[src/rtl/collatz_search_pkg.sv]
// Shared types and constants for the Collatz inverse search tile.
package collatz_search_pkg;

    typedef enum logic [1:0] {
        IDLE = 2'd0,
        LOAD = 2'd1,
        ITER = 2'd2,
        DONE = 2'd3
    } state_t;

    localparam int VAL_W   = 16;
    localparam int CNT_W   = 8;
    localparam int MAX_N   = 255;

    localparam int BUSY_B  = 1;
    localparam int DONE_B  = 2;
    localparam int FOUND_B = 3;

endpackage

[src/rtl/collatz_step.sv]
// One application of the Collatz map: odd -> 3n+1, even -> n/2.
module collatz_step #(
    parameter int VAL_W = 16
) (
    input  logic [VAL_W-1:0] n,
    output logic [VAL_W-1:0] next_n
);

    always_comb begin
        if (n[0]) begin
            next_n = (n << 1) + n + VAL_W'(1);
        end else begin
            next_n = n >> 1;
        end
    end

endmodule

[src/rtl/collatz_inverse_search.sv]
// Finds the smallest seed in 1..MAX_N whose Collatz step count equals ui_in.
module collatz_inverse_search
    import collatz_search_pkg::*;
#(
    parameter int MAX_N = 255,
    parameter int VAL_W = 16
) (
    input  logic       clk,
    input  logic       rst_n,
    input  logic       ena,
    input  logic [7:0] ui_in,
    input  logic [7:0] uio_in,
    output logic [7:0] uo_out,
    output logic [7:0] uio_out,
    output logic [7:0] uio_oe
);

    localparam logic [7:0] LAST_CAND = 8'(MAX_N);

    state_t             state;
    logic [7:0]         t_reg;
    logic [7:0]         cand;
    logic [VAL_W-1:0]   n;
    logic [CNT_W-1:0]   cnt;
    logic [7:0]         res;
    logic               found;
    logic [VAL_W-1:0]   next_n;
    logic               start;
    logic               n_is_one;
    logic               cnt_hit;
    logic               unused;

    assign start    = uio_in[0];
    assign n_is_one = (n == VAL_W'(1));
    assign cnt_hit  = (cnt == t_reg);
    assign unused   = &{1'b0, ena, uio_in[7:1]};

    collatz_step #(.VAL_W(VAL_W)) u_step (
        .n      (n),
        .next_n (next_n)
    );

    always_ff @(posedge clk or negedge rst_n) begin
        if (!rst_n) begin
            state <= IDLE;
            t_reg <= '0;
            cand  <= '0;
            n     <= '0;
            cnt   <= '0;
            res   <= '0;
            found <= 1'b0;
        end else begin
            case (state)
                IDLE, DONE: begin
                    if (start) begin
                        t_reg <= ui_in;
                        cand  <= 8'd1;
                        res   <= '0;
                        found <= 1'b0;
                        state <= LOAD;
                    end
                end
                LOAD: begin
                    n     <= VAL_W'(cand);
                    cnt   <= '0;
                    state <= ITER;
                end
                ITER: begin
                    if (n_is_one && cnt_hit) begin
                        res   <= cand;
                        found <= 1'b1;
                        state <= DONE;
                    end else if (n_is_one || cnt_hit) begin
                        // Reached 1 too early, or already at T steps without reaching 1.
                        if (cand == LAST_CAND) begin
                            res   <= '0;
                            found <= 1'b0;
                            state <= DONE;
                        end else begin
                            cand  <= cand + 8'd1;
                            state <= LOAD;
                        end
                    end else begin
                        n   <= next_n;
                        cnt <= cnt + CNT_W'(1);
                    end
                end
                default: state <= IDLE;
            endcase
        end
    end

    assign uo_out = res;
    assign uio_oe = 8'b0000_1110;

    always_comb begin
        uio_out          = '0;
        uio_out[BUSY_B]  = (state == LOAD) || (state == ITER);
        uio_out[DONE_B]  = (state == DONE);
        uio_out[FOUND_B] = found;
    end

endmodule

[config.mk]
export PLATFORM = asap7
export DESIGN_NAME = collatz_inverse_search
export DESIGN_NICKNAME = d
export VERILOG_FILES = /design/src/rtl/collatz_search_pkg.sv /design/src/rtl/collatz_step.sv /design/src/rtl/collatz_inverse_search.sv
export SDC_FILE = /design/constraint.sdc
export NUM_CORES = 1
export LEC_CHECK = 0
export ABC_CLOCK_PERIOD_IN_PS = 410
export BUFFER_PORTS_ARGS = -buffer_cell BUFx4_ASAP7_75t_R
export CAP_MARGIN = 5
export CORE_MARGIN = 1
export CORE_UTILIZATION = 30
export CORNER = TC
export CTS_CLUSTER_SIZE = 30
export DETAILED_ROUTE_END_ITERATION = 10
export HOLD_SLACK_MARGIN = 3.0
export PLACE_DENSITY = 0.44
export SLEW_MARGIN = 20
export SYNTH_ARGS = -nofsm -noshare
export SYNTH_HDL_FRONTEND = slang
export SYNTH_SLANG_ARGS = --single-unit
[constraint.sdc]
# times in ps, capacitances in fF
create_clock -name clk -period 410 [get_ports clk]
set_clock_uncertainty 5 [all_clocks]
set_input_delay 20.5 -clock clk [delete_from_list [all_inputs] [get_ports clk]]
set_output_delay 20.5 -clock clk [all_outputs]
set_load 1 [all_outputs]
[asap7_excerpts/config.mk]
# Some lines of asap7/config.mk
# A value set with ?= is a default, which the design's own settings replace.
export DONT_USE_CELLS          = *x1p*_ASAP7* *xp*_ASAP7*
export DONT_USE_CELLS          += SDF* ICG*
export IO_PLACER_H             ?= M4
export IO_PLACER_V             ?= M5
export PLACE_DENSITY ?= 0.60
export MIN_ROUTING_LAYER       ?= M2
export MIN_CLK_ROUTING_LAYER   ?= M4
export MAX_ROUTING_LAYER       ?= M7
[asap7_excerpts/tech.lef]
# Some lines of asap7/lef/asap7_tech_1x_201209.lef
LAYER M2
  TYPE ROUTING ;
  DIRECTION HORIZONTAL ;
  WIDTH 0.018 ;
  PITCH 0.045 0.036 ;
END M2
LAYER M3
  TYPE ROUTING ;
  DIRECTION VERTICAL ;
  PITCH 0.036 ;
  WIDTH 0.018 ;
END M3
LAYER M4
  TYPE ROUTING ;
  DIRECTION HORIZONTAL ;
  PITCH 0.048 ;
  WIDTH 0.024 ;
END M4
LAYER M5
  TYPE ROUTING ;
  DIRECTION VERTICAL ;
  PITCH 0.048 ;
  WIDTH 0.024 ;
END M5
LAYER M6
  TYPE ROUTING ;
  DIRECTION HORIZONTAL ;
  PITCH 0.064 ;
  WIDTH 0.032 ;
END M6
LAYER M7
  TYPE ROUTING ;
  DIRECTION VERTICAL ;
  PITCH 0.064 ;
  WIDTH 0.032 ;
  TYPE ROUTING ;
  DIRECTION VERTICAL ;
END M7
# Some lines of asap7/lef/asap7sc7p5t_28_R_1x_220121a.lef
SITE asap7sc7p5t
  CLASS CORE ;
  SIZE 0.054 BY 0.270 ;
END asap7sc7p5t
[asap7_excerpts/setRC.tcl]
# Some lines of asap7/setRC.tcl
# Resistance in kohm and capacitance in fF, per um of wire. Final timing uses extracted values instead.
set_layer_rc -layer M2 -resistance 4.62311E-02 -capacitance 1.84542E-01
set_layer_rc -layer M3 -resistance 3.63251E-02 -capacitance 1.53955E-01
set_layer_rc -layer M4 -resistance 2.03083E-02 -capacitance 1.89434E-01
set_layer_rc -layer M5 -resistance 1.93005E-02 -capacitance 1.71593E-01
set_layer_rc -layer M6 -resistance 1.18619E-02 -capacitance 1.76146E-01
set_layer_rc -layer M7 -resistance 1.25311E-02 -capacitance 1.47030E-01
set_wire_rc -signal -resistance 3.23151E-02 -capacitance 1.73323E-01
set_wire_rc -clock -resistance 5.13971E-02 -capacitance 1.44549E-01
[asap7_excerpts/cells.lib]
/* An excerpt, not the whole library; the values are those that the flow read. It holds, for a
   selection of cell families, the type with the most instances after synthesis (run 1). It also
   covers part of the worst setup path after layout (run 1). Delay tables are given for some arcs of
   that path, cut to the rows and columns near its slews and loads. Of an arc's conditions, only
   those that set its delay on the path are kept. All files have the units and conditions of the
   first. Other cells, attributes and tables are omitted. */
/* asap7/lib/NLDM/asap7sc7p5t_AO_RVT_TT_nldm_211120.lib.gz */
library (asap7sc7p5t_AO_RVT_TT_nldm_211120) {
  delay_model : table_lookup;
  capacitive_load_unit (1,ff);
  leakage_power_unit : "1pW";
  time_unit : "1ps";
  voltage_unit : "1V";
  nom_temperature : 25;
  nom_voltage : 0.7;
  operating_conditions (PVT_0P7V_25C) {
    process : 1;
    temperature : 25;
    voltage : 0.7;
  }
  cell (AO21x1_ASAP7_75t_R) {
    area : 0.08748;
    leakage_power () {
      value : 121.333;
    }
    pin (Y) {
      direction : output;
      function : "(A1 * A2) + (B)";
      max_capacitance : 46.08;
    }
    pin (A1) {
      direction : input;
      capacitance : 0.556025;
    }
    pin (A2) {
      direction : input;
      capacitance : 0.57002;
    }
    pin (B) {
      direction : input;
      capacitance : 0.570737;
    }
  }
}
/* asap7/lib/NLDM/asap7sc7p5t_INVBUF_RVT_TT_nldm_220122.lib.gz */
library (asap7sc7p5t_INVBUF_RVT_TT_nldm_211120) {
  cell (BUFx2_ASAP7_75t_R) {
    area : 0.0729;
    leakage_power () {
      value : 136.426;
    }
    pin (Y) {
      direction : output;
      function : "A";
      max_capacitance : 92.16;
    }
    pin (A) {
      direction : input;
      capacitance : 0.534279;
    }
  }
  cell (INVx1_ASAP7_75t_R) {
    area : 0.04374;
    leakage_power () {
      value : 51.1588;
    }
    pin (Y) {
      direction : output;
      function : "!A";
      max_capacitance : 46.08;
    }
    pin (A) {
      direction : input;
      capacitance : 0.619928;
    }
  }
}
/* asap7/lib/NLDM/asap7sc7p5t_SEQ_RVT_TT_nldm_220123.lib */
library (asap7sc7p5t_SEQ_RVT_TT_nldm_220123) {
  lu_table_template (delay_template_7x7) {
    variable_1 : input_net_transition;
    variable_2 : total_output_net_capacitance;
  }
  cell (DFFASRHQNx1_ASAP7_75t_R) {
    area : 0.37908;
    leakage_power () {
      value : 288.555;
    }
    pin (QN) {
      direction : output;
      function : "IQN";
      max_capacitance : 46.08;
      timing () {
        related_pin : "CLK";
        timing_sense : non_unate;
        timing_type : rising_edge;
        cell_fall (delay_template_7x7) {
          index_1 ("20, 40, 80");
          index_2 ("2.88, 5.76");
          values ( \
            "72.3062, 85.7377", \
            "77.9739, 91.4094", \
            "86.1947, 99.6339" \
          );
        }
      }
    }
    pin (CLK) {
      direction : input;
      capacitance : 0.462899;
    }
    pin (D) {
      direction : input;
      capacitance : 0.561679;
    }
    pin (RESETN) {
      direction : input;
      capacitance : 0.73979;
    }
    pin (SETN) {
      direction : input;
      capacitance : 1.07945;
    }
    ff (IQN,IQNN) {
      clear : "!SETN";
      clocked_on : "CLK";
      next_state : "!D";
      preset : "!RESETN";
    }
  }
}
/* asap7/lib/NLDM/asap7sc7p5t_SIMPLE_RVT_TT_nldm_211120.lib.gz */
library (asap7sc7p5t_SIMPLE_RVT_TT_nldm_211120) {
  lu_table_template (delay_template_7x7_x1) {
    variable_1 : input_net_transition;
    variable_2 : total_output_net_capacitance;
  }
  cell (AND2x2_ASAP7_75t_R) {
    area : 0.08748;
    pin (Y) {
      direction : output;
      function : "(A * B)";
      max_capacitance : 92.16;
      timing () {
        related_pin : "B";
        timing_sense : positive_unate;
        timing_type : combinational;
        cell_rise (delay_template_7x7_x1) {
          index_1 ("10, 20");
          index_2 ("1.44, 2.88, 5.76");
          values ( \
            "21.042, 24.6474, 30.9179", \
            "24.0901, 27.6689, 33.958" \
          );
        }
      }
    }
    pin (A) {
      direction : input;
      capacitance : 0.483326;
    }
    pin (B) {
      direction : input;
      capacitance : 0.526322;
    }
  }
  cell (AND4x1_ASAP7_75t_R) {
    area : 0.10206;
    pin (Y) {
      direction : output;
      function : "(A * B * C * D)";
      max_capacitance : 46.08;
      timing () {
        related_pin : "D";
        timing_sense : positive_unate;
        timing_type : combinational;
        cell_rise (delay_template_7x7_x1) {
          index_1 ("5, 10, 20");
          index_2 ("0.72, 1.44");
          values ( \
            "29.5886, 33.749", \
            "30.4969, 34.6569", \
            "32.0554, 36.2086" \
          );
        }
      }
    }
    pin (A) {
      direction : input;
      capacitance : 0.59462;
    }
    pin (B) {
      direction : input;
      capacitance : 0.552521;
    }
    pin (C) {
      direction : input;
      capacitance : 0.549304;
    }
    pin (D) {
      direction : input;
      capacitance : 0.567779;
    }
  }
  cell (AND5x1_ASAP7_75t_R) {
    area : 0.11664;
    pin (Y) {
      direction : output;
      function : "(A * B * C * D * E)";
      max_capacitance : 368.64;
      timing () {
        related_pin : "A";
        timing_sense : positive_unate;
        timing_type : combinational;
        cell_rise (delay_template_7x7_x1) {
          index_1 ("10, 20");
          index_2 ("5.76, 11.52");
          values ( \
            "56.1739, 79.6921", \
            "58.4816, 82.0331" \
          );
        }
      }
    }
    pin (A) {
      direction : input;
      capacitance : 0.515454;
    }
    pin (B) {
      direction : input;
      capacitance : 0.467662;
    }
    pin (C) {
      direction : input;
      capacitance : 0.466734;
    }
    pin (D) {
      direction : input;
      capacitance : 0.468173;
    }
    pin (E) {
      direction : input;
      capacitance : 0.505024;
    }
  }
  cell (OR3x2_ASAP7_75t_R) {
    area : 0.10206;
    pin (Y) {
      direction : output;
      function : "(A) + (B) + (C)";
      max_capacitance : 92.16;
      timing () {
        related_pin : "B";
        timing_sense : positive_unate;
        timing_type : combinational;
        cell_rise (delay_template_7x7_x1) {
          index_1 ("40, 80");
          index_2 ("11.52, 23.04");
          values ( \
            "46.9741, 69.8782", \
            "54.027, 76.9807" \
          );
        }
      }
    }
    pin (A) {
      direction : input;
      capacitance : 0.59146;
    }
    pin (B) {
      direction : input;
      capacitance : 0.551112;
    }
    pin (C) {
      direction : input;
      capacitance : 0.58047;
    }
  }
  cell (XNOR2x2_ASAP7_75t_R) {
    area : 0.16038;
    leakage_power () {
      value : 236.537;
    }
    pin (Y) {
      direction : output;
      function : "(A * B) + (!A * !B)";
      max_capacitance : 92.16;
      timing () {
        related_pin : "B";
        timing_sense : negative_unate;
        timing_type : combinational;
        when : "!A";
        cell_rise (delay_template_7x7_x1) {
          index_1 ("40, 80, 160");
          index_2 ("1.44, 2.88, 5.76");
          values ( \
            "37.669, 40.9712, 46.978", \
            "44.5061, 47.8157, 53.7842", \
            "53.7529, 57.0743, 63.1054" \
          );
        }
      }
    }
    pin (A) {
      direction : input;
      capacitance : 0.972655;
    }
    pin (B) {
      direction : input;
      capacitance : 0.940348;
    }
  }
}
Word-level counts from Yosys, hierarchy flattened. Cells that the tools add are included.

Register bits after elaboration: 51. Input bits: 19. Output and inout port bits: 24.

$add $sub $neg: 4. Equality and inequality tests: 13. Muxes and demuxes: 27. Reductions and logical operators: 12.

Operator list (count): 2-to-1 mux 8 bit (10); 2-to-1 mux 16 bit (3); case mux 8 bit (2 select lines) (3); case mux 16 bit (2 select lines) (1); adder 16 x 1 -> 16 bit (second input constant) (1); adder 16 bit (1); adder 8 x 1 -> 8 bit (second input constant) (2); == test 16 x 1 -> 1 bit (second input constant) (1); != test 2 bit (second input constant) (5); == test 8 bit (1); == test 8 bit (second input constant) (1); 2-to-1 mux 2 bit (4); != test 3 bit (second input constant) (2); case mux 2 bit (3 select lines) (1); AND reduction 5 bit (1); == test 2 bit (second input constant) (2); 2-to-1 mux 1 bit (4); AND reduction 2 bit (2); AND reduction 4 bit (1); nonzero test 2 bit (2); AND reduction 3 bit (1); == test 2 x 1 -> 1 bit (second input constant) (1); zero test 2 bit (1); logical OR 1 bit (2); other kinds (3) (3).

Depth between registers and ports, before layout. Gate-level depths: netlist (run 1).

Depth after elaboration: 6. Depth in mapped cells: 11. Depth with buffers taken out: 7.

By module. From an unflattened synthesis (run 1), not the netlist that was laid out.

Cells, all modules: 445. Area total of the unflattened synthesis: 58.612 um^2.

Modules (own cells, without submodules): collatz_inverse_search (times used 1, cells each 281, area each 41.116 um^2, sequential area each 19.333 um^2); collatz_step (times used 1, cells each 164, area each 17.496 um^2, sequential area each 0.000 um^2).

Worst setup path before layout (run 1). Ideal clock, no wire load.

Path type: register to register. Start: reg cnt[6]. End: reg cand[3]. Library setup time: 18.8 ps. Arrival: 327.3 ps. Required time: 386.2 ps. Path slack: 58.9 ps. Cell stages (with the launch flop): 9. Path buffers: 1. Clock period less this slack: 351.1 ps. Cell sequence: DFFASRHQNx1 -> XNOR2x2 -> AND4x1 -> AND5x1 -> OR3x2 -> BUFx6f -> AND5x1 -> XNOR2x1 -> AND2x2.

Cells in the longest elaborated chain, start to end: 4. Elaborated cells between the ends (all ways): 6. Those cells by class: eq/ne (3); reduce/logical (3).

RTL lines: from (decl) (line collatz_inverse_search.sv:24) `logic [CNT_W-1:0] cnt;`; from (signal assigned) (line collatz_inverse_search.sv:85) `cnt <= cnt + CNT_W'(1);`; == test 8 bit (*) (line collatz_inverse_search.sv:35) `assign cnt_hit = (cnt == t_reg);`; logical OR 1 bit / logical AND 1 bit (equally long branches) (line collatz_inverse_search.sv:73, collatz_inverse_search.sv:69); != test 2 bit (no line); AND reduction 5 bit (no line) (*); to (signal assigned) (line collatz_inverse_search.sv:80) `cand <= cand + 8'd1;`; to (decl) (line collatz_inverse_search.sv:22) `logic [7:0] cand;`.

Mark *: on every way between the ends. The rest lies on a longest branch, timed or not. A chain may end at the register's enable or synchronous reset.

Worst setup path in the final report (run 1).
Start: reg cnt[1]. End: reg cand[3].

Same word-level chain as after synthesis.

Cells and area after synthesis (run 1), for the excerpt's cell types.
Cells by type: DFFASRHQNx1 (count 51, area of all instances 19.333 um^2); AO21x1 (count 49, area of all instances 4.287 um^2); BUFx2 (count 38, area of all instances 2.770 um^2); INVx1 (count 37, area of all instances 1.618 um^2); XNOR2x2 (count 22, area of all instances 3.528 um^2); AND2x2 (count 10, area of all instances 0.875 um^2); AND4x1 (count 7, area of all instances 0.714 um^2); AND5x1 (count 3, area of all instances 0.350 um^2); OR3x2 (count 1, area of all instances 0.102 um^2); other types (31) (count 192, area of all instances 21.753 um^2); all cells (count 410, area of all instances 55.331 um^2).

Worst setup path after layout (run 1), arc by arc. Extracted parasitics: loads include the wires, and delays are computed at the effective capacitance, not at the whole load.

Path type: register to register. Clock arrival at the launching flip-flop: 58.9 ps.

Arc by arc: DFFASRHQNx1 (pins CLK->QN, transitions rise->fall, input wire delay 0.0 ps, input transition 29.8 ps, load capacitance 4.54 fF, arc delay 82.6 ps); XNOR2x2 (pins B->Y, transitions fall->rise, input wire delay 0.6 ps, input transition 51.5 ps, load capacitance 0.62 fF, arc delay 37.8 ps); AND4x1 (pins D->Y, transitions rise->rise, input wire delay 0.0 ps, input transition 10.2 ps, load capacitance 0.75 fF, arc delay 30.7 ps); AND5x1 (pins A->Y, transitions rise->rise, input wire delay 0.1 ps, input transition 14.6 ps, load capacitance 5.84 fF, arc delay 57.3 ps); OR3x2 (pins B->Y, transitions rise->rise, input wire delay 0.5 ps, input transition 61.7 ps, load capacitance 11.90 fF, arc delay 50.4 ps); AND5x1 (pins D->Y, transitions rise->rise, input wire delay 1.4 ps, input transition 59.8 ps, load capacitance 1.54 fF, arc delay 51.3 ps); XNOR2x1 (pins B->Y, transitions rise->rise, input wire delay 0.1 ps, input transition 23.7 ps, load capacitance 0.56 fF, arc delay 23.0 ps); AND2x2 (pins B->Y, transitions rise->rise, input wire delay 0.0 ps, input transition 14.5 ps, load capacitance 0.65 fF, arc delay 20.4 ps).

Arrival: 415.1 ps. Required time: 447.8 ps. Path slack: 32.7 ps.

==> results of run 1 <==
==> stage by stage <==
step                      power [mW]  hold slack [ps]  setup slack (ps)
after floorplan                0.680            -5.66              58.9
after global placement         0.730             44.8              35.3
after detailed placement       0.729             44.9              32.5
after CTS                      0.822             11.3              30.7
after global routing           0.854             10.1              20.5
final                          0.819             11.0              32.7
==> power by group <==
part           switching (mW)  internal, mW  leakage, nW
Sequential             0.0338         0.162         7.85
Combinational           0.278         0.257         39.2
Clock                  0.0494        0.0397         1.18
==> worst max-delay path by stage <==
stage	start	end	slack [ps]	cells past startpoint
floorplan	cnt[6]$_DFFE_PN0P_	cand[3]$_DFFE_PN0P_	59	8
global placement	cnt[1]$_DFFE_PN0P_	cnt[5]$_DFFE_PN0P_	35	7
detailed placement	cnt[1]$_DFFE_PN0P_	cnt[5]$_DFFE_PN0P_	32	7
CTS	cnt[1]$_DFFE_PN0P_	cand[3]$_DFFE_PN0P_	31	7
global route	cnt[1]$_DFFE_PN0P_	cnt[5]$_DFFE_PN0P_	20	7
finish	cnt[1]$_DFFE_PN0P_	cand[3]$_DFFE_PN0P_	33	7
==> logic make-up after synthesis <==
family / Yosys count
AO/OA/AOI/OAI: 132
adder cells (fa/ha/maj): 1
other: 2
buffers and inverters: 80
XOR/XNOR: 33
AND/OR/NAND/NOR: 111
flip-flops: 51
==> cells in the final DEF (no fill, tap or decap), types with 15 or more instances in the layout <==
cell          n
AND3x1       15
AO21x1       49
BUFx2        21
BUFx3        22
BUFx4        26
DFFASRHQNx1  51
INVx1        37
NAND2x1      17
NOR2x1       17
OA21x2       21
OR3x1        19
TIEHIx1      54
XNOR2x2      22
==> layer usage <==
metal	track usage, %	share of wire, %	up-vias
M1	-	-	1547
M2	14.2	45	2340
M3	11.3	48	130
M4	1.22	4.4	25
M5	1.34	2.3	0
M6	0	0	0
M7	0	0	-
==> Yosys cell counts, types with 3 or more instances <==
cell,number
AO21x1,49
DFFASRHQNx1,51
INVx1,37
AND2x2,10
OA22x2,3
BUFx2,38
OA211x2,10
BUFx6f,4
NOR2x1,17
OA222x2,3
AO22x1,8
OR2x2,6
AND4x1,7
XOR2x2,10
AND5x1,3
NAND2x1,17
NAND3x1,3
OR3x1,19
AOI21x1,5
OR4x1,10
OA21x2,21
AOI211x1,4
OAI21x1,10
XNOR2x2,22
AO32x1,5
AND3x1,15
OAI22x1,10
==> worst reg2reg max path, stage delays in order, from the launching register on <==
cell         delay (ps)
DFFASRHQNx1          83
XNOR2x2              38
AND4x1               31
AND5x1               57
OR3x2                51
AND5x1               53
XNOR2x1              23
AND2x2               20
==> layout make-up <==
cell class,count,area [um2],area share (%)
Clock buffer,7,0.860,1.34
Multi-Input combinational cell,277,30.7,47.6
Clock inverter,1,0.0875,0.136
Tie cell,64,2.80,4.35
Timing Repair Buffer,66,6.09,9.47
Sequential cell,51,19.3,30.0
Inverter,37,1.62,2.51
Tap cell,100,2.92,4.53
==> results.sh, run 1 <==
export IMPL_worstSetupPathType="register to register"
export IMPL_largest_register_ffs=16
export IMPL_cts_hold_buf=20
export IMPL_drive_gt1_share_pct=32.8
export IMPL_root_buffer="BUFx4"
export IMPL_rr_startpoint="cnt[1]$_DFFE_PN0P_"
export IMPL_die_w_um=15.6
export IMPL_cp_data_required_time_ps=448
export IMPL_r2r_end="cand[3]$_DFFE_PN0P_"
export IMPL_maxSlewHeadroom_pct=62.1
export IMPL_gp_congestion=0.543
export IMPL_ff2ff_path_depth=7
export IMPL_rows=50
export IMPL_peakVddDrop_uv=2810
export IMPL_cp_top_family="simple AND/OR/NAND/NOR gates"
export IMPL_final_cell_area_um2=64.4
export IMPL_drc=0
export IMPL_start_util_pct=30.2
export IMPL_nets=521
export IMPL_p_leak_nw=48.2
export IMPL_yosysWarnings=1
export IMPL_num_vias=4042
export IMPL_hold_viol_final=0
export IMPL_drt_m2_wl_um=530
export IMPL_synth_seq_area_share_pct=34.9
export IMPL_tightestPinTransition_ps=121
export IMPL_final_max_slew_violation_count=0
export IMPL_io_pins=43
export IMPL_grt_first_pass_wirelength_um=1840
export IMPL_path_clk_slew_ps=30
export IMPL_synthTopCellsByArea="DFFASRHQNx1 35%, AO21x1 7.7%, XNOR2x2 6.4%, BUFx2 5.0%, OA21x2 3.9%"
export IMPL_dp_cells=572
export IMPL_cts_tree="done"
export IMPL_hpwl_um=828
export IMPL_h_tree_depth=2
export IMPL_critPathSlowestCell="DFFASRHQNx1"
export IMPL_rsz0062_at_grt="false"
export IMPL_synthCells=410
export IMPL_cp_data_arrival_time_ps=415
export IMPL_synth_simple_area_share_pct=18.9
export IMPL_synth_comb_area_leader="compound AO/OA/AOI/OAI gates"
export IMPL_reg2reg_slack_ps=33
export IMPL_crit_path_cell_trace="XNOR2x2 > AND4x1 > AND5x1 > OR3x2 > AND5x1 > XNOR2x1 > AND2x2"
export IMPL_avgRoutedWirePerCell_um=1.94
export IMPL_synth_flop_cell="DFFASRHQNx1"
export IMPL_tns_ps=0
export IMPL_cts_post_setup_buffers_inserted=0
export IMPL_fin_crit_sh_pct=92.0
export IMPL_synth_cell_types=40
export IMPL_synthAdderAreaFrac_pct=0.237
export IMPL_postPlaceCellArea_um2=61.4
export IMPL_status="completed"
export IMPL_dr_pass1_iters=4
export IMPL_wl_m3_um=560
export IMPL_powerDensity_nw_per_um2=12700
export IMPL_io_buffers=21
export IMPL_crit_top_cell="AND5x1"
export IMPL_dieArea_um2=243
export IMPL_finalSetupViolations=0
export IMPL_grt_util_all_layers_pct=5.76
export IMPL_syn_area_um2=55.3
export IMPL_synth_top_area_share_pct=34.9
export IMPL_synth_seq_cells=51
export IMPL_cts_sinks=51
export IMPL_critPathLaunchType="register"
export IMPL_dr_first_iter_drc_count=140
export IMPL_end_kind="register"
export IMPL_insertedDiodeCount=0
export IMPL_final_cells=603
export IMPL_max_freq_ghz=2.65
export IMPL_ant_nets=0
export IMPL_top_register="n"
export IMPL_fillCellCount=910
export IMPL_clock_path_buffers=2
export IMPL_synth_top_cell_by_area="DFFASRHQNx1"
export IMPL_fp_coreArea_um2=183
export IMPL_utilization_pct=35.2
export IMPL_gr_total_overflow=0
export IMPL_grt_pass1_vias=3642
export IMPL_wl_um=1170
export IMPL_layout_min_cycle_time_ps=377
export IMPL_die_y_um=15.6
export IMPL_ctsResizeCount=0
export IMPL_clk_latency_ps=60
export IMPL_hold_path_class="input port to asynchronous set/reset pin"
export IMPL_cts_made_buffers=5
export IMPL_grt_max_degree=52
export IMPL_area_delta_synth_final_pct=16.4
export IMPL_synth_avg_cell_area_um2=0.135
export IMPL_max_cap_violations=0
export IMPL_cpPeakStageDelay_ps=83
export IMPL_vias_per_cell=6.70
export IMPL_wl_m4_um=52
export IMPL_synth_xor_area_share_pct=9.59
export IMPL_path_buf_inv=0
export IMPL_async_flop_share_pct=100
export IMPL_cp_max_fo=13
export IMPL_synth_compound_area_share_pct=26.7
Note: power is estimated with default switching activity, not from simulation.
==> run 2, diff against run 1 <==
--- a/config.mk
+++ b/config.mk
@@ -5,7 +5,7 @@
 export SDC_FILE = /design/constraint.sdc
 export NUM_CORES = 1
 export LEC_CHECK = 0
-export ABC_CLOCK_PERIOD_IN_PS = 410
+export ABC_CLOCK_PERIOD_IN_PS = 390
 export BUFFER_PORTS_ARGS = -buffer_cell BUFx4_ASAP7_75t_R
 export CAP_MARGIN = 5
 export CORE_MARGIN = 1
==> constraint.sdc (replaced) <==
# times in ps, capacitances in fF
create_clock -name clk -period 390 [get_ports clk]
set_clock_uncertainty 5 [all_clocks]
set_input_delay 19.5 -clock clk [delete_from_list [all_inputs] [get_ports clk]]
set_output_delay 19.5 -clock clk [all_outputs]
set_load 1 [all_outputs]
==> run 2 against run 1 <==
Against the previous run: utilization grew 0.19 points; routed wire length decreased by 1.7%; sequential cell count unchanged; sequential share of layout area decreased by 0.16 points; via count decreased by 1.1%; combinational power up 6.7%; highest routed layer unchanged.
==> results.sh, run 2 (synthesis gave the netlist of run 1 again) <==
export IMPL_status="completed"
export IMPL_rows=50
export IMPL_dp_cells=578
export IMPL_cp_data_required_time_ps=428
export IMPL_cts_tree="done"
export IMPL_clk_latency_ps=59
export IMPL_finalSetupViolations=0
export IMPL_critPathSlowestCell="DFFASRHQNx1"
export IMPL_cts_sinks=51
export IMPL_cts_hold_buf=20
export IMPL_start_util_pct=30.2
export IMPL_hpwl_um=835
export IMPL_die_y_um=15.6
export IMPL_cts_post_setup_buffers_inserted=0
export IMPL_tns_ps=0
export IMPL_holdWs_ps=9.41
export IMPL_utilization_pct=35.4
export IMPL_grt_pass1_vias=3693
export IMPL_num_vias=3997
export IMPL_io_buffers=21
export IMPL_grt_util_all_layers_pct=5.79
export IMPL_layout_common_cells="54 x TIEHIx1, 51 x DFFASRHQNx1, 49 x AO21x1"
export IMPL_area_delta_synth_final_pct=17.0
export IMPL_crit_start="cnt[1]$_DFFE_PN0P_"
export IMPL_end_kind="register"
export IMPL_seq_power_share_pct=23.9
export IMPL_postPlaceCellArea_um2=62.0
export IMPL_p_leak_nw=49.0
export IMPL_io_pins=43
export IMPL_critPathLaunchType="register"
export IMPL_largest_register_ffs=16
export IMPL_rr_startpoint="cnt[1]$_DFFE_PN0P_"
export IMPL_maxSlewHeadroom_pct=63.6
export IMPL_sw_frac_of_total_pct=44.2
export IMPL_final_max_slew_violation_count=0
export IMPL_crit_path_cell_trace="XNOR2x2 > AND4x1 > AND5x1 > OR3x2 > AND2x4 > AO32x1 > AO21x1"
export IMPL_wl_m4_um=52
export IMPL_dieArea_um2=243
export IMPL_cp_max_fo=19
export IMPL_dr_first_iter_drc_count=138
export IMPL_path_clk_slew_ps=27
export IMPL_hold_path_class="input port to asynchronous set/reset pin"
export IMPL_root_buffer="BUFx4"
export IMPL_cp_data_arrival_time_ps=408
export IMPL_peakVddDrop_uv=2810
export IMPL_dpl_worst_slack_ps=21.1
export IMPL_fillCellCount=886
export IMPL_tightestPinTransition_ps=117
export IMPL_h_tree_depth=2
export IMPL_powerDensity_nw_per_um2=13100
export IMPL_path_buf_inv=0
export IMPL_clock_path_buffers=2
export IMPL_grt_max_degree=52
export IMPL_drc=0
export IMPL_mostFrequentLayoutCell="TIEHIx1"
export IMPL_die_w_um=15.6
export IMPL_max_freq_ghz=2.70
export IMPL_final_cells=608
export IMPL_fin_crit_sh_pct=94.9
export IMPL_drive_gt1_share_pct=33.5
export IMPL_ctsResizeCount=0
export IMPL_fp_coreArea_um2=183
export IMPL_internal_power_mw=0.475
export IMPL_avgRoutedWirePerCell_um=1.89
export IMPL_ff2ff_path_depth=7
export IMPL_cp_top_family="simple AND/OR/NAND/NOR gates"
export IMPL_layout_min_cycle_time_ps=370
export IMPL_wl_m3_um=559
export IMPL_ant_nets=0
export IMPL_max_cap_violations=0
export IMPL_wl_um=1150
export IMPL_reg2reg_slack_ps=20
export IMPL_final_cell_area_um2=64.7
export IMPL_switchingPower_mw=0.375
export IMPL_gr_total_overflow=0
export IMPL_nets=527
export IMPL_vias_per_cell=6.57
export IMPL_combPwrFrac_pct=67.2
export IMPL_p_total_mw=0.850
export IMPL_hold_viol_final=0
export IMPL_rsz0062_at_grt="false"
export IMPL_power_frac_clock_pct=8.9
export IMPL_crit_cells=7
export IMPL_worstSetupPathType="register to register"
export IMPL_grt_first_pass_wirelength_um=1850
export IMPL_cpPeakStageDelay_ps=80
export IMPL_gp_congestion=0.538
export IMPL_dr_pass1_iters=3
export IMPL_drt_m2_wl_um=505
export IMPL_top_register="n"
export IMPL_cts_made_buffers=5
export IMPL_insertedDiodeCount=0
export IMPL_setup_slack_ps=19.8
==> run 2: final timing paths <==
kind / endpoint
max in group asynchronous: cnt[1]$_DFFE_PN0P_
worst max-delay path: n[14]$_DFFE_PN0P_
worst min-delay path: n[5]$_DFFE_PN0P_
worst min register to register: found$_DFFE_PN0P_
min in group clk: t_reg[1]$_DFFE_PN0P_
worst max register to register: n[14]$_DFFE_PN0P_
==> run 2: area by class of cell <==
cell class              count  area [um2]  share of cell area (%)
clock buffers               6       0.583                   0.901
tie cells                  64        2.80                    4.32
flip-flops and latches     51        19.3                    29.9
repair buffers             72        6.74                    10.4
inverters                  37        1.62                    2.50
multi-input cells         277        30.7                    47.4
well taps                 100        2.92                    4.50
clock inverters             1      0.0729                   0.113
==> run 2: power by group through the flow <==
stage	sequential, mW	clock [mW]	combinational (mW)
finish	0.203	0.0754	0.571
global route	0.207	0.0829	0.601
CTS	0.204	0.0785	0.571
detailed placement	0.208	0	0.566
global placement	0.208	0	0.567
floorplan	0.213	0	0.502
==> run 2: tightest hold or removal path: stages <==
cell	delay, ps
BUFx2	13
BUFx2	15
BUFx4	21
BUFx2	38
==> run 2: layer usage <==
layer  part of all wire [%]  track usage (%)  up-vias
M3                       49             11.5      138
M2                       44             14.0     2274
M5                      2.8             1.47        0
M1                        -                -     1557
M6                        0                0        0
M4                      4.5             1.22       28
M7                        0                0        -
==> run 3, diff against run 2 <==
--- a/config.mk
+++ b/config.mk
@@ -5,14 +5,14 @@
 export SDC_FILE = /design/constraint.sdc
 export NUM_CORES = 1
 export LEC_CHECK = 0
-export ABC_CLOCK_PERIOD_IN_PS = 390
-export BUFFER_PORTS_ARGS = -buffer_cell BUFx4_ASAP7_75t_R
+export ABC_CLOCK_PERIOD_IN_PS = 315
 export CAP_MARGIN = 5
 export CORE_MARGIN = 1
 export CORE_UTILIZATION = 30
 export CORNER = TC
 export CTS_CLUSTER_SIZE = 30
 export DETAILED_ROUTE_END_ITERATION = 10
+export DONT_BUFFER_PORTS = 1
 export HOLD_SLACK_MARGIN = 3.0
 export PLACE_DENSITY = 0.44
 export SLEW_MARGIN = 20
==> constraint.sdc (replaced) <==
# times in ps, capacitances in fF
create_clock -name clk -period 315 [get_ports clk]
set_clock_uncertainty 5 [all_clocks]
set_input_delay 15.75 -clock clk [delete_from_list [all_inputs] [get_ports clk]]
set_output_delay 15.75 -clock clk [all_outputs]
set_load 1 [all_outputs]
==> run 3 against run 2 <==
Against the previous run: the run now ends with negative setup slack unresolved; sequential share of layout area decreased by 2.5 points; die area unchanged; sequential power increased by 21%; combinational power increased by 53%; power increased by 45%; critical endpoint is now cand[1]$_DFFE_PN0P_.
==> results.sh, run 3 (synthesis gave the netlist of run 1 again) <==
export IMPL_status="finished with violations"
export IMPL_violations="negative setup slack"
export IMPL_cp_data_arrival_time_ps=377
export IMPL_hold_path_class="input port to register"
export IMPL_cpPeakStageDelay_ps=66
export IMPL_grt_max_degree=52
export IMPL_die_w_um=15.6
export IMPL_end_kind="register"
export IMPL_max_freq_ghz=3.07
export IMPL_dieArea_um2=243
export IMPL_layout_common_cells="81 x BUFx3, 54 x TIEHIx1, 51 x DFFASRHQNx1"
export IMPL_wl_m4_um=66
export IMPL_start_util_pct=30.2
export IMPL_fp_coreArea_um2=183
export IMPL_p_total_mw=1.23
export IMPL_clock_path_buffers=2
export IMPL_cts_sinks=51
export IMPL_hpwl_um=890
export IMPL_critPathLaunchType="register"
export IMPL_cp_max_fo=6
export IMPL_drt_m2_wl_um=540
export IMPL_dpl_worst_slack_ps=-18.5
export IMPL_avgRoutedWirePerCell_um=1.87
export IMPL_setup_slack_ps=-11.0
export IMPL_top_register="n"
export IMPL_area_delta_synth_final_pct=27.9
export IMPL_reg2reg_slack_ps=-11
export IMPL_hold_viol_final=0
export IMPL_path_buf_inv=1
export IMPL_tightestPinTransition_ps=228
export IMPL_gp_congestion=0.531
export IMPL_rsz0062_at_grt="true"
export IMPL_cts_made_buffers=5
export IMPL_path_clk_slew_ps=30
export IMPL_fin_crit_sh_pct=103
export IMPL_drive_gt1_share_pct=41.7
export IMPL_worstSetupPathType="register to register"
export IMPL_grt_pass1_vias=4008
export IMPL_io_buffers=0
export IMPL_io_pins=43
export IMPL_num_vias=4342
export IMPL_dr_first_iter_drc_count=64
export IMPL_cts_tree="done"
export IMPL_cp_top_family="simple AND/OR/NAND/NOR gates"
export IMPL_vias_per_cell=6.47
export IMPL_die_y_um=15.6
export IMPL_final_max_slew_violation_count=0
export IMPL_nets=589
export IMPL_crit_top_cell="AND4x1"
export IMPL_dr_pass1_iters=2
export IMPL_largest_register_ffs=16
export IMPL_wl_um=1250
export IMPL_max_cap_violations=0
export IMPL_critPathSlowestCell="DFFASRHQNx1"
export IMPL_cp_data_required_time_ps=366
export IMPL_powerDensity_nw_per_um2=17400
export IMPL_root_buffer="BUFx4"
export IMPL_peakVddDrop_uv=3370
export IMPL_gr_total_overflow=0
export IMPL_crit_path_cell_trace="AND4x1 > AND4x1 > AND4x2 > BUFx6f > XOR2x2 > OA211x2 > AO22x1 > AO21x1"
export IMPL_clk_latency_ps=60
export IMPL_wl_m3_um=622
export IMPL_finalSetupViolations=17
export IMPL_insertedDiodeCount=0
export IMPL_layout_min_cycle_time_ps=326
export IMPL_rows=50
export IMPL_p_leak_nw=59.4
export IMPL_grt_first_pass_wirelength_um=1990
export IMPL_mostFrequentLayoutCell="BUFx3"
export IMPL_h_tree_depth=2
export IMPL_maxSlewHeadroom_pct=28.7
export IMPL_ant_nets=0
export IMPL_drc=0
export IMPL_grt_util_all_layers_pct=6.33
export IMPL_utilization_pct=38.7
[run 3: metal layers]
| layer | track usage, % | vias to the layer above | share of wire [%] |
|---|---|---|---|
| M3 | 13.0 | 187 | 50 |
| M2 | 15.1 | 2452 | 43 |
| M5 | 1.31 | 0 | 1.8 |
| M7 | 0 | - | 0 |
| M6 | 0 | 0 | 0 |
| M4 | 1.29 | 21 | 5.3 |
| M1 | - | 1682 | - |
[run 3: final timing paths]
check,depth (start not counted),from,end
hold reg to reg,1,uo_out[5]$_DFFE_PN0P_,uo_out[5]$_DFFE_PN0P_
setup reg to reg,8,n[4]$_DFFE_PN0P_,cand[1]$_DFFE_PN0P_
setup / recovery,8,n[4]$_DFFE_PN0P_,cand[1]$_DFFE_PN0P_
min in group asynchronous,2,rst_n,n[6]$_DFFE_PN0P_
max in group asynchronous,2,rst_n,t_reg[2]$_DFFE_PN0P_
hold / removal,3,uio_in[0],cand[7]$_DFFE_PN0P_
[run 3: report_power, final]
part	switching, mW	internal [mW]
logic	0.410	0.465
clock network	0.0639	0.0448
registers	0.0350	0.210
[run 3: cell type report]
type                            instances  area (um2)
Sequential cell                        51        19.3
Clock buffer                            7       0.758
Timing Repair Buffer                  134        12.1
Inverter                               37        1.62
Tap cell                              100        2.92
Tie cell                               64        2.80
Fill cell                             943         112
Multi-Input combinational cell        277        31.1
Clock inverter                          1       0.102
[run 3: repair_timing]
action / CTS / global route
setup endpoints to repair: 37 / 40
hold buffers: 37 / 0
pin swaps: 5 / 4
resized for setup: 15 / 5
gates cloned: 0 / 1
setup buffers: 20 / 6
hold endpoints to repair: 61 / 0
[run 3: worst min-delay path: stages]
cell and delay [ps]:
AND3x1 23, BUFx3 31, NOR2x1 18
[run 3: through the flow]
step                cells  area (um2)  hold WS [ps]  setup TNS [ps]
global placement      600        64.3         -8.26            -238
floorplan             472        58.5         -10.4            -162
detailed placement    600        64.3         -8.30            -305
CTS                   665        70.1          3.91            -112
finish                671        70.8          5.04           -74.0
global route          671        70.8          5.71            -321
